==> src/rtl/seq_divider.sv <==
// seq_divider: multi-cycle restoring divider, one quotient bit per clock.
//
// Divides a WIDTH-bit dividend by a WIDTH-bit divisor, as signed two's
// complement (sgn=1) or unsigned (sgn=0), giving a quotient that truncates
// toward zero and a remainder that carries the dividend's sign.
//
// Handshake: a request is accepted on any rising edge where start=1 and
// the FSM is IDLE (busy=0). Operands and sgn are captured on that edge and
// later changes are ignored. done is a one-cycle pulse. quotient, remainder,
// dbz and ovf are valid in the done cycle and hold until the next done or
// reset. A new start may be presented in the done cycle itself.
//
// Ports:
//   clk        rising-edge clock
//   clr        asynchronous active-low reset
//   start      division request, sampled only while idle
//   sgn        1 = signed operands, 0 = unsigned
//   dividend   numerator
//   divisor    denominator
//   quotient   registered quotient
//   remainder  registered remainder
//   busy       high while an accepted division is iterating or fixing up
//   done       one-cycle result-valid pulse
//   dbz        divide-by-zero flag (quotient all ones, remainder = raw dividend)
//   ovf        signed overflow flag (MIN / -1)
module seq_divider #(
    parameter int WIDTH = 8
) (
    input  logic             clk,
    input  logic             clr,
    input  logic             start,
    input  logic             sgn,
    input  logic [WIDTH-1:0] dividend,
    input  logic [WIDTH-1:0] divisor,
    output logic [WIDTH-1:0] quotient,
    output logic [WIDTH-1:0] remainder,
    output logic             busy,
    output logic             done,
    output logic             dbz,
    output logic             ovf
);

    localparam int CW = $clog2(WIDTH + 1);
    localparam logic [WIDTH-1:0] MIN_VAL = {1'b1, {(WIDTH-1){1'b0}}};

    typedef enum logic [1:0] {
        IDLE = 2'd0,
        ITER = 2'd1,
        FIX  = 2'd2
    } state_t;

    state_t state, state_next;

    logic [WIDTH:0]   p_reg;     // partial remainder; MSB is the subtraction borrow
    logic [WIDTH-1:0] q_reg;     // dividend magnitude shifting out, quotient bits shifting in
    logic [WIDTH-1:0] dvs_reg;   // divisor magnitude
    logic [WIDTH-1:0] raw_dvd;   // unmodified dividend, returned as remainder on divide-by-zero
    logic [CW-1:0]    cnt;
    logic             neg_q;
    logic             neg_r;
    logic             ovf_pend;
    logic             dbz_pend;  // zero divisor accepted last edge; report on this edge

    logic             accept;
    logic             div_zero;
    logic             dvd_neg;
    logic             dvs_neg;
    logic [WIDTH-1:0] dvd_mag;
    logic [WIDTH-1:0] dvs_mag;
    logic [WIDTH:0]   shifted;
    logic [WIDTH:0]   trial;
    logic [WIDTH-1:0] q_fix;
    logic [WIDTH-1:0] r_fix;

    // Operand conditioning. The magnitude of MIN wraps to the same bit
    // pattern, which reads correctly as an unsigned WIDTH-bit value.
    always_comb begin
        accept   = (state == IDLE) && start;
        div_zero = (divisor == '0);
        dvd_neg  = sgn && dividend[WIDTH-1];
        dvs_neg  = sgn && divisor[WIDTH-1];
        dvd_mag  = dvd_neg ? (~dividend + 1'b1) : dividend;
        dvs_mag  = dvs_neg ? (~divisor + 1'b1) : divisor;
    end

    // One restoring step and the sign fix-up.
    always_comb begin
        shifted = {p_reg[WIDTH-1:0], q_reg[WIDTH-1]};
        trial   = shifted - {1'b0, dvs_reg};
        q_fix   = neg_q ? (~q_reg + 1'b1) : q_reg;
        r_fix   = neg_r ? (~p_reg[WIDTH-1:0] + 1'b1) : p_reg[WIDTH-1:0];
    end

    // FSM state register.
    always_ff @(posedge clk or negedge clr) begin
        if (!clr) state <= IDLE;
        else      state <= state_next;
    end

    // FSM next state.
    always_comb begin
        state_next = state;
        case (state)
            IDLE: if (accept && !div_zero) state_next = ITER;
            ITER: if (cnt == CW'(1))       state_next = FIX;
            FIX:                           state_next = IDLE;
            default:                       state_next = IDLE;
        endcase
    end

    assign busy = (state != IDLE);

    // Datapath registers.
    always_ff @(posedge clk or negedge clr) begin
        if (!clr) begin
            p_reg    <= '0;
            q_reg    <= '0;
            dvs_reg  <= '0;
            raw_dvd  <= '0;
            cnt      <= '0;
            neg_q    <= 1'b0;
            neg_r    <= 1'b0;
            ovf_pend <= 1'b0;
            dbz_pend <= 1'b0;
        end else begin
            dbz_pend <= accept && div_zero;
            if (accept) begin
                p_reg    <= '0;
                q_reg    <= dvd_mag;
                dvs_reg  <= dvs_mag;
                raw_dvd  <= dividend;
                cnt      <= CW'(WIDTH);
                neg_q    <= dvd_neg ^ dvs_neg;
                neg_r    <= dvd_neg;
                ovf_pend <= sgn && (dividend == MIN_VAL) && (divisor == '1);
            end else if (state == ITER) begin
                if (!trial[WIDTH]) begin
                    p_reg <= trial;
                    q_reg <= {q_reg[WIDTH-2:0], 1'b1};
                end else begin
                    p_reg <= shifted;
                    q_reg <= {q_reg[WIDTH-2:0], 1'b0};
                end
                cnt <= cnt - 1'b1;
            end
        end
    end

    // Result registers: change only on a done edge or on reset.
    always_ff @(posedge clk or negedge clr) begin
        if (!clr) begin
            quotient  <= '0;
            remainder <= '0;
            done      <= 1'b0;
            dbz       <= 1'b0;
            ovf       <= 1'b0;
        end else begin
            done <= 1'b0;
            if (state == FIX) begin
                done <= 1'b1;
                dbz  <= 1'b0;
                ovf  <= ovf_pend;
                if (ovf_pend) begin
                    quotient  <= MIN_VAL;
                    remainder <= '0;
                end else begin
                    quotient  <= q_fix;
                    remainder <= r_fix;
                end
            end else if (dbz_pend) begin
                done      <= 1'b1;
                dbz       <= 1'b1;
                ovf       <= 1'b0;
                quotient  <= '1;
                remainder <= raw_dvd;
            end
        end
    end

endmodule

==> config.mk <==
export PLATFORM = asap7
export DESIGN_NAME = seq_divider
export DESIGN_NICKNAME = d
export VERILOG_FILES = /design/src/rtl/seq_divider.sv
export SDC_FILE = /design/constraint.sdc
export NUM_CORES = 1
export LEC_CHECK = 0
export ABC_AREA = 1
export BUFFER_PORTS_ARGS = -buffer_cell BUFx4_ASAP7_75t_R
export CAP_MARGIN = 20
export CORE_MARGIN = 2.5
export CORE_UTILIZATION = 35
export CORNER = BC
export DETAILED_ROUTE_END_ITERATION = 16
export GPL_ROUTABILITY_DRIVEN = 0
export PLACE_DENSITY_LB_ADDON = 0.25
export SYNTH_ARGS = -nofsm -noshare
export SYNTH_HDL_FRONTEND = slang
export SYNTH_SLANG_ARGS = --single-unit
==> constraint.sdc <==
# times in ps, capacitances in fF
create_clock -name clk -period 530 [get_ports clk]
set_clock_uncertainty 15 [all_clocks]
set_input_delay 53 -clock clk [delete_from_list [all_inputs] [get_ports clk]]
set_output_delay 53 -clock clk [all_outputs]
set_load 3 [all_outputs]
==> results.yml, run 1 <==
run:
  maxCapViolCount: 0
layout:
  drive_above_1_share_pct: 22.16
  nets: 554
  synthToLayoutAreaGrowth_pct: 17.46
  stdcell_area_um2: 68.95
  n_antenna_cell: 0
  final_core_util_pct: 42.10
  fin_cells: 631
synthesis:
  ys_top_cells_by_area: "DFFASRHQNx1 39%, AO21x1 7.5%, OAI21x1 7.4%"
  synth_top_area_share_pct: 39.39
  synth.most_common_cell: "INVx1"
  async_reset_ff_share_pct: 100.0
  yosysSeqAreaShare_pct: 39.39
  syn_avg_cell_area_um2: 0.1356
  netlist_top_cells_count: "67 x INVx1, 61 x DFFASRHQNx1, 50 x AO21x1"
  ys_ff_latch: 61
  synthDistinctLibCells: 37
  synth-main-ff-cell: "DFFASRHQNx1"
  synth_cells: 433
  netlist.top_cell.by_area: "DFFASRHQNx1"
  ys_warn_count: 1
  synthesis.area_um2: 58.70
sta:
  slew-limit-headroom_pct: 59.99
  setup_viol_count_final: 0
  fmax_mhz: 3090
  timing.final.ws_setup_ps: 206.4
  grt_setup_unrepaired: "no"
  fin_setup_tns_ps: 0
  finalHoldViolations: 0
  drv_slew: 0
  finalCritPeriodShare_pct: 61.05
  holdWs_ps: 4.773
  worstMarginPinSlew_ps: 128.0
  finalCriticalPeriod_ps: 323.6
pwr:
  vdd_drop_max_v: 0.003422
  p_leak_nw: 33.64
  power_mw: 1.353
  power.density_nw_per_um2: 19630
place:
  dp_hpwl_um: 1008
  place_inst: 615
  place_area_um2: 67.18
  pre_cts_ws_ps: 205.4
  io_buffers: 39
clock_tree:
  cts_tree: "done"
  cts_buffers: 9
  clock_path_buffers: 2
  cts.sinks: 61
  cts_hold_buf: 0
  post-cts-setup-buffer-count: 0
  clk_pin_slew_worst_paths_ps: 17
  cts.repair.resized: 0
  root_buffer: "BUFx4"
  ctsHtreeMaxLevel: 3
  worstSkewPairLatency_ps: 47
outcome:
  outcome: "completed"
critical_path:
  cp-end-kind: "flop"
  r2r-end: "q_reg[3]"
  worst_ep_arrival_time_ps: 343
  worstPathRequired_ps: 549
  startpoint: "state[1]"
  r2r-start: "state[1]"
  path_max_fanout: 15
  cp-start-kind: "flop"
  r2r_slack_ps: 206
  criticalPathCategory: "reg -> reg"
  crit_path_end: "q_reg[3]"
  reg2regPathDepth: 6
detailed_routing:
  viasPerCell: 6.479
  drt_iter0_markers: 96
  vias: 4088
  wirelength_um: 1229
  postRouteAntennaNets: 0
  dr.pass1.iters: 4
  drcViolationCount: 0
  post_drt_wl_per_cell_um: 1.948
floorplanning:
  initial_core_util_pct: 35.84
  core_area_um2: 163.8
  rows: 47
  dieArea_um2: 322.2
  die_h_um: 17.95
  die_w_um: 17.95
  ios: 40
global_route:
  grtUsageTotal_pct: 4.706
  grt-ovfl-total: 0
  grt_max_degree: 62
  grt_first_pass_wirelength_um: 1930
  grt_pass1_vias: 3678
worst_hold_path:
  worstHoldPathType: "in -> async"
placed cells by master (no fill, tap or decap), drive strengths merged, types with 3 or more instances in the layout:
cell type  instances
AND2               8
AND3              18
AO21              50
AO32               3
AOI21             13
AOI22              8
BUF               52
DFFASRHQN         61
INV               77
NAND2             36
NOR2              42
OA21              10
OAI21             37
OAI22              4
OR4                7
TIEHI             61
XNOR2              6
XOR2              25
layer usage:
metal | GRT usage [%] | up-vias | routed length, µm
M1 | - | 1553 | -
M3 | 8.249 | 230 | 548
M7 | 0 | - | 0
M2 | 11.35 | 2273 | 511
M5 | 1.631 | 0 | 36
M4 | 1.843 | 32 | 133
M6 | 0 | 0 | 0
where the power goes:
part / internal, mW / leakage, nW / switching (mW)
combinational: 0.387 / 25.3 / 0.446
sequential: 0.285 / 6.94 / 0.0980
clock: 0.0689 / 1.39 / 0.0688
worst min path at each step:
| stage | startpoint | end | slack, ps | cells past startpoint |
|---|---|---|---|---|
| 2_1_floorplan | clr | cnt[0] | 21 | 0 |
| 3_3_place_gp | quotient[6] | quotient[6] | 24 | 1 |
| 3_5_place_dp | remainder[0] | remainder[0] | 25 | 1 |
| 4_1_cts | divisor[7] | dvs_reg[7] | 7 | 3 |
| 5_1_grt | divisor[7] | dvs_reg[7] | 6 | 3 |
| 6_report | clr | cnt[3] | 5 | 1 |
worst max-delay path: stages, from the launching register on:
cell and delay (ps):
DFFASRHQNx1 58, INVx1 17, NOR2x1 53, NOR2x1 75, INVx1 53, OAI21x1 17, OAI22x1 11
final cells by class:
class / count / area [µm²]
clock buffers: 12 / 1.400
clock inverters: 4 / 0.3645
fillers: 835 / 94.83
inverters: 73 / 3.339
multi-input cells: 286 / 31.24
flip-flops and latches: 61 / 23.12
well taps: 94 / 2.741
tie cells: 61 / 2.668
repair buffers: 40 / 4.068
kinds of logic (layout without fill, tap and decap cells):
| logic type | after synthesis | in the layout | synth area share, % |
|---|---|---|---|
| AOI/OAI and AO/OA | 131 | 131 | 24.54 |
| DFF | 61 | 61 | 39.39 |
| and+or+nand+nor | 122 | 122 | 19.50 |
| buffers and inverters | 85 | 129 | 7.303 |
| xor gates and xnor gates | 31 | 31 | 8.495 |
| adders and majority gates | 2 | 2 | 0.6955 |
| other | 1 | 61 | 0.07452 |
(Power assumes the default switching activity.)
==> run 2, diff against run 1 <==
==> constraint.sdc (replaced) <==
# times in ps, capacitances in fF
create_clock -name clk -period 330 [get_ports clk]
set_clock_uncertainty 15 [all_clocks]
set_input_delay 33 -clock clk [delete_from_list [all_inputs] [get_ports clk]]
set_output_delay 33 -clock clk [all_outputs]
set_load 3 [all_outputs]
==> run 2 against run 1 <==
  * Die area stayed put
  * Sequential cell count unchanged
  * Final area up 2.4%
  * Critical path type unchanged
  * Critical path depth up 6
  * Non-clock buffer count increased by 18
  * Power is 63% higher
  * Hold slack got worse by 1.7 ps
  * Sequential power is 60% higher
  * Clock-buffer cell count rose by 1
  * Wire length is 0.98% higher
  * Largest cell class unchanged
  * Highest routed layer unchanged
==> results.yml, run 2 (same netlist as run 1, synthesis figures left out) <==
outcome:
  outcome: "completed"
detailed_routing:
  post_drt_wl_per_cell_um: 1.912
  wirelength_um: 1241
  viasPerCell: 6.304
  postRouteAntennaNets: 0
  dr.pass1.iters: 3
  vias: 4091
  drt_iter0_markers: 129
  drcViolationCount: 0
sta:
  finalHoldViolations: 0
  fin_setup_tns_ps: 0
  grt_setup_unrepaired: "no"
  worstMarginPinSlew_ps: 132.3
  finalCriticalPeriod_ps: 283.7
  finalCritPeriodShare_pct: 85.97
  setup_viol_count_final: 0
  fmax_mhz: 3525
  timing.final.ws_setup_ps: 46.31
  drv_slew: 0
  slew-limit-headroom_pct: 58.65
floorplanning:
  die_h_um: 17.95
  core_area_um2: 163.8
  die_w_um: 17.95
  ios: 40
  rows: 47
  initial_core_util_pct: 35.84
  dieArea_um2: 322.2
critical_path:
  criticalPathCategory: "reg -> reg"
  cp-end-kind: "flop"
  worst_ep_arrival_time_ps: 301
  path_max_fanout: 8
  worstPathRequired_ps: 347
  r2r-start: "q_reg[7]"
  startpoint: "q_reg[7]"
  cp-start-kind: "flop"
place:
  place_inst: 619
  io_buffers: 39
  dp_hpwl_um: 1005
  pre_cts_ws_ps: 49.16
clock_tree:
  ctsHtreeMaxLevel: 3
  cts_tree: "done"
  cts_buffers: 9
  worstSkewPairLatency_ps: 46
  root_buffer: "BUFx4"
  cts.sinks: 61
  clk_pin_slew_worst_paths_ps: 16
  clock_path_buffers: 2
layout:
  n_antenna_cell: 0
  final_cell_mix: "67 x INVx1, 61 x DFFASRHQNx1, 61 x TIEHIx1"
  drive_above_1_share_pct: 24.68
  mostFrequentLayoutCell: "INVx1"
  nets: 572
  fin_cells: 649
  synthToLayoutAreaGrowth_pct: 20.32
global_route:
  grt_pass1_vias: 3959
  grt_max_degree: 62
  grt-ovfl-total: 0
  grtUsageTotal_pct: 4.859
  grt_first_pass_wirelength_um: 2024
pwr:
  vdd_drop_max_v: 0.006665
  p_leak_nw: 35.09
  power_mw: 2.211
  power.density_nw_per_um2: 31310
run:
  maxCapViolCount: 0
worst_hold_path:
  min_from: "divisor[0]"
  worstHoldPathType: "in -> reg"
run 2: changes by cell type in the layout (fill, tap and decap cells not counted):
cell / change
BUFx12: +1
BUFx2: +13
BUFx3: +3
BUFx6f: +1
BUFx8: +1
INVx3: -1
INVx4: +1
INVx5: -1
run 2: worst paths after layout:
kind	endpoint	slack, ps	cells past startpoint
worst max-delay path	p_reg[3]	46	12
worst min-delay path	dvs_reg[0]	3	3
worst max register to register	p_reg[3]	46	12
worst min register to register	raw_dvd[4]	24	1
max in group asynchronous	p_reg[6]	251	3
min in group asynchronous	cnt[2]	8	3
run 2: metal layers:
| layer | GRT usage (%) | wire [µm] | vias to the layer above |
|---|---|---|---|
| M1 | - | - | 1588 |
| M2 | 11.42 | 527 | 2306 |
| M3 | 9.032 | 571 | 170 |
| M4 | 1.624 | 110 | 27 |
| M5 | 1.619 | 32 | 0 |
| M6 | 0 | 0 | 0 |
| M7 | 0 | 0 | - |
run 2: cell type report:
class	count	area [µm²]
Sequential cell	61	23.12
Timing Repair Buffer	58	5.497
Fill cell	855	93.15
Multi-Input combinational cell	286	31.24
Tap cell	94	2.741
Clock inverter	3	0.2770
Tie cell	61	2.668
Inverter	73	3.339
Clock buffer	13	1.735
run 2: repair_timing:
item	CTS	global route
hold buffers	13	1
resized for setup	0	0
setup buffers	0	0
hold endpoints to repair	71	8
run 2: critical path, stage by stage, from the launching register on:
cell and delay (ps):
DFFASRHQNx1 55, INVx1 19, NOR2x1 13, FAx1 30
NOR2x1 18, INVx1 11, NAND2x1 8, OAI21x1 17
NAND2x2 10, NAND2x1 9, XOR2x2 38, NOR2x1 14
OAI21x1 11
run 2: where the power goes:
part | total (mW) | switching [mW] | internal, mW
logic | 1.35 | 0.720 | 0.626
clock network | 0.250 | 0.112 | 0.139
registers | 0.614 | 0.156 | 0.458
run 2: through the flow:
stage	utilization [%]	instance area [µm²]	hold WS, ps
final	43.12	70.63	3.092
after global routing	43.12	70.63	1.143
after CTS	43.08	70.55	1.203
after detailed placement	41.27	67.59	23.74
after global placement	41.27	67.59	23.71
after floorplan	-	61.32	1.097
==> run 3, diff against run 2 <==
==> constraint.sdc (replaced) <==
# times in ps, capacitances in fF
create_clock -name clk -period 300 [get_ports clk]
set_clock_uncertainty 15 [all_clocks]
set_input_delay 30 -clock clk [delete_from_list [all_inputs] [get_ports clk]]
set_output_delay 30 -clock clk [all_outputs]
set_load 3 [all_outputs]
==> run 3 against run 2 <==
  * Final area increased by 0.25%
  * Hold slack got worse by 0.75 ps
  * Sequential power increased by 9.6%
  * Sequential share of layout area decreased by 0.081 points
  * Wire length decreased by 0.16%
  * Global-route usage decreased by 0.050 points
  * Register-to-register slack got worse by 16 ps
  * Critical path type unchanged
  * Highest routed layer unchanged
==> results.yml, run 3 (same netlist as run 1, synthesis figures left out) <==
critical_path:
  criticalPathCategory: "reg -> reg"
  startpoint: "q_reg[7]"
  r2r-start: "q_reg[7]"
  cp-start-kind: "flop"
  path_delay_family: "simple AND/OR/NAND/NOR gates"
  worst_ep_arrival_time_ps: 286
  cp_slowest_stage_delay_ps: 44
  cp_num_buf_inv: 2
  path_max_fanout: 8
  cp_common_cell: "NOR2x1"
  worstPathRequired_ps: 317
  crit_chain: "INVx1 -> NOR2x1 -> FAx1 -> NOR2x1 -> INVx1 -> NAND2x1 -> OAI21x1 -> NAND2x2 -> NAND2x1 -> XOR2x2 -> NOR2x1 -> OAI21x1"
  slowest_stage: "DFFASRHQNx1"
  cp-end-kind: "flop"
sta:
  grt_setup_unrepaired: "no"
  setup_viol_count_final: 0
  fmax_mhz: 3712
  worstMarginPinSlew_ps: 113.1
  finalHoldViolations: 0
  finalCritPeriodShare_pct: 89.80
  fin_setup_tns_ps: 0
  drv_slew: 0
  finalCriticalPeriod_ps: 269.4
  slew-limit-headroom_pct: 64.67
place:
  dp_hpwl_um: 1001
  place_inst: 620
  io_buffers: 39
floorplanning:
  core_area_um2: 163.8
  die_h_um: 17.95
  initial_core_util_pct: 35.84
  die_w_um: 17.95
  ios: 40
  dieArea_um2: 322.2
  rows: 47
detailed_routing:
  drt_iter0_markers: 69
  wl_m3_um: 572
  wirelength_um: 1239
  drcViolationCount: 0
  dr.pass1.iters: 2
  wl_m2_um: 537
  wl_m4_um: 98
  vias: 4061
  postRouteAntennaNets: 0
  viasPerCell: 6.209
  post_drt_wl_per_cell_um: 1.894
pwr:
  power.density_nw_per_um2: 34210
  vdd_drop_max_v: 0.006063
  swShare_pct: 44.72
  p_clk_share_pct: 10.7
  internal-power_mw: 1.339
  p_leak_nw: 35.10
  seqPwrFrac_pct: 27.8
  combPwrFrac_pct: 61.6
  p_sw_mw: 1.083
layout:
  mostFrequentLayoutCell: "INVx1"
  fin_cells: 654
  final_cell_mix: "67 x INVx1, 61 x DFFASRHQNx1, 61 x TIEHIx1"
  fillers: 856
  n_antenna_cell: 0
  synthToLayoutAreaGrowth_pct: 20.62
  drive_above_1_share_pct: 25.36
  nets: 577
clock_tree:
  clk_pin_slew_worst_paths_ps: 16
  ctsHtreeMaxLevel: 3
  root_buffer: "BUFx4"
  cts_buffers: 9
  worstSkewPairLatency_ps: 46
  clock_path_buffers: 2
  post-cts-setup-buffer-count: 0
  cts_tree: "done"
  cts.sinks: 61
worst_hold_path:
  worstHoldPathType: "in -> reg"
  min_from: "dividend[6]"
global_route:
  grt_pass1_vias: 3828
  grt_first_pass_wirelength_um: 1990
  grtUsageTotal_pct: 4.808
  grt-ovfl-total: 0
  grt_max_degree: 58
run:
  maxCapViolCount: 0
outcome:
  outcome: "completed"
run 3: cell count changes in the layout (fill, tap and decap cells not counted), sizes merged:
cell | before | now
BUF | 71 | 77
INV | 76 | 75
run 3: final cells by class:
class / count / area, µm² / area share (%)
Sequential cell: 61 / 23.12 / 32.66
Multi-Input combinational cell: 286 / 31.24 / 44.13
Tie cell: 61 / 2.668 / 3.769
Tap cell: 94 / 2.741 / 3.871
Clock buffer: 14 / 1.706 / 2.409
Inverter: 73 / 3.339 / 4.716
Timing Repair Buffer: 63 / 5.817 / 8.217
Clock inverter: 2 / 0.1604 / 0.2265
run 3: metal layers:
metal,vias up,share of wire [%],GRT usage (%)
M1,1599,-,-
M2,2266,43,11.37
M3,170,46,8.829
M4,26,7.9,1.685
M5,0,2.5,1.594
M6,0,0,0
M7,-,0,0
run 3: worst min-delay path, stage by stage:
cell	delay, ps
BUFx4	17
AND3x1	15
AO21x1	14
run 3: power groups by stage:
stage,registers [mW],logic (mW),clock network [mW]
6_report,0.673,1.49,0.258
5_1_grt,0.685,1.57,0.273
4_1_cts,0.674,1.50,0.263
3_5_place_dp,0.682,1.49,0
3_3_place_gp,0.680,1.48,0
2_1_floorplan,0.653,1.30,0
run 3: timing repair:
| item | 4_1_cts | 5_1_grt |
|---|---|---|
| hold buffers | 17 | 1 |
| resized for setup | 0 | 0 |
| endpoints found under the hold margin | 72 | 1 |
run 3: final timing paths:
kind                                to  slack [ps]  cells past startpoint
setup reg to reg              p_reg[1]          31                     12
hold reg to reg            quotient[6]          25                      1
hold / removal              raw_dvd[6]           2                      3
setup / recovery              p_reg[1]          31                     12
max in group asynchronous     q_reg[2]         211                      4
min in group asynchronous       cnt[0]           7                      3
run 3: metrics by stage:
stage / total power, mW / hold slack (ps) / setup WS, ps / area (µm²) / util, %
2_1_floorplan: 1.948 / -1.904 / 33.96 / 61.32 / -
3_3_place_gp: 2.158 / 24.25 / 39.52 / 67.62 / 41.29
3_5_place_dp: 2.174 / 24.59 / 35.79 / 67.62 / 41.29
4_1_cts: 2.438 / 0.2640 / 30.84 / 70.73 / 43.19
5_1_grt: 2.524 / 0.3215 / 16.36 / 70.80 / 43.23
6_report: 2.422 / 2.341 / 30.60 / 70.80 / 43.23
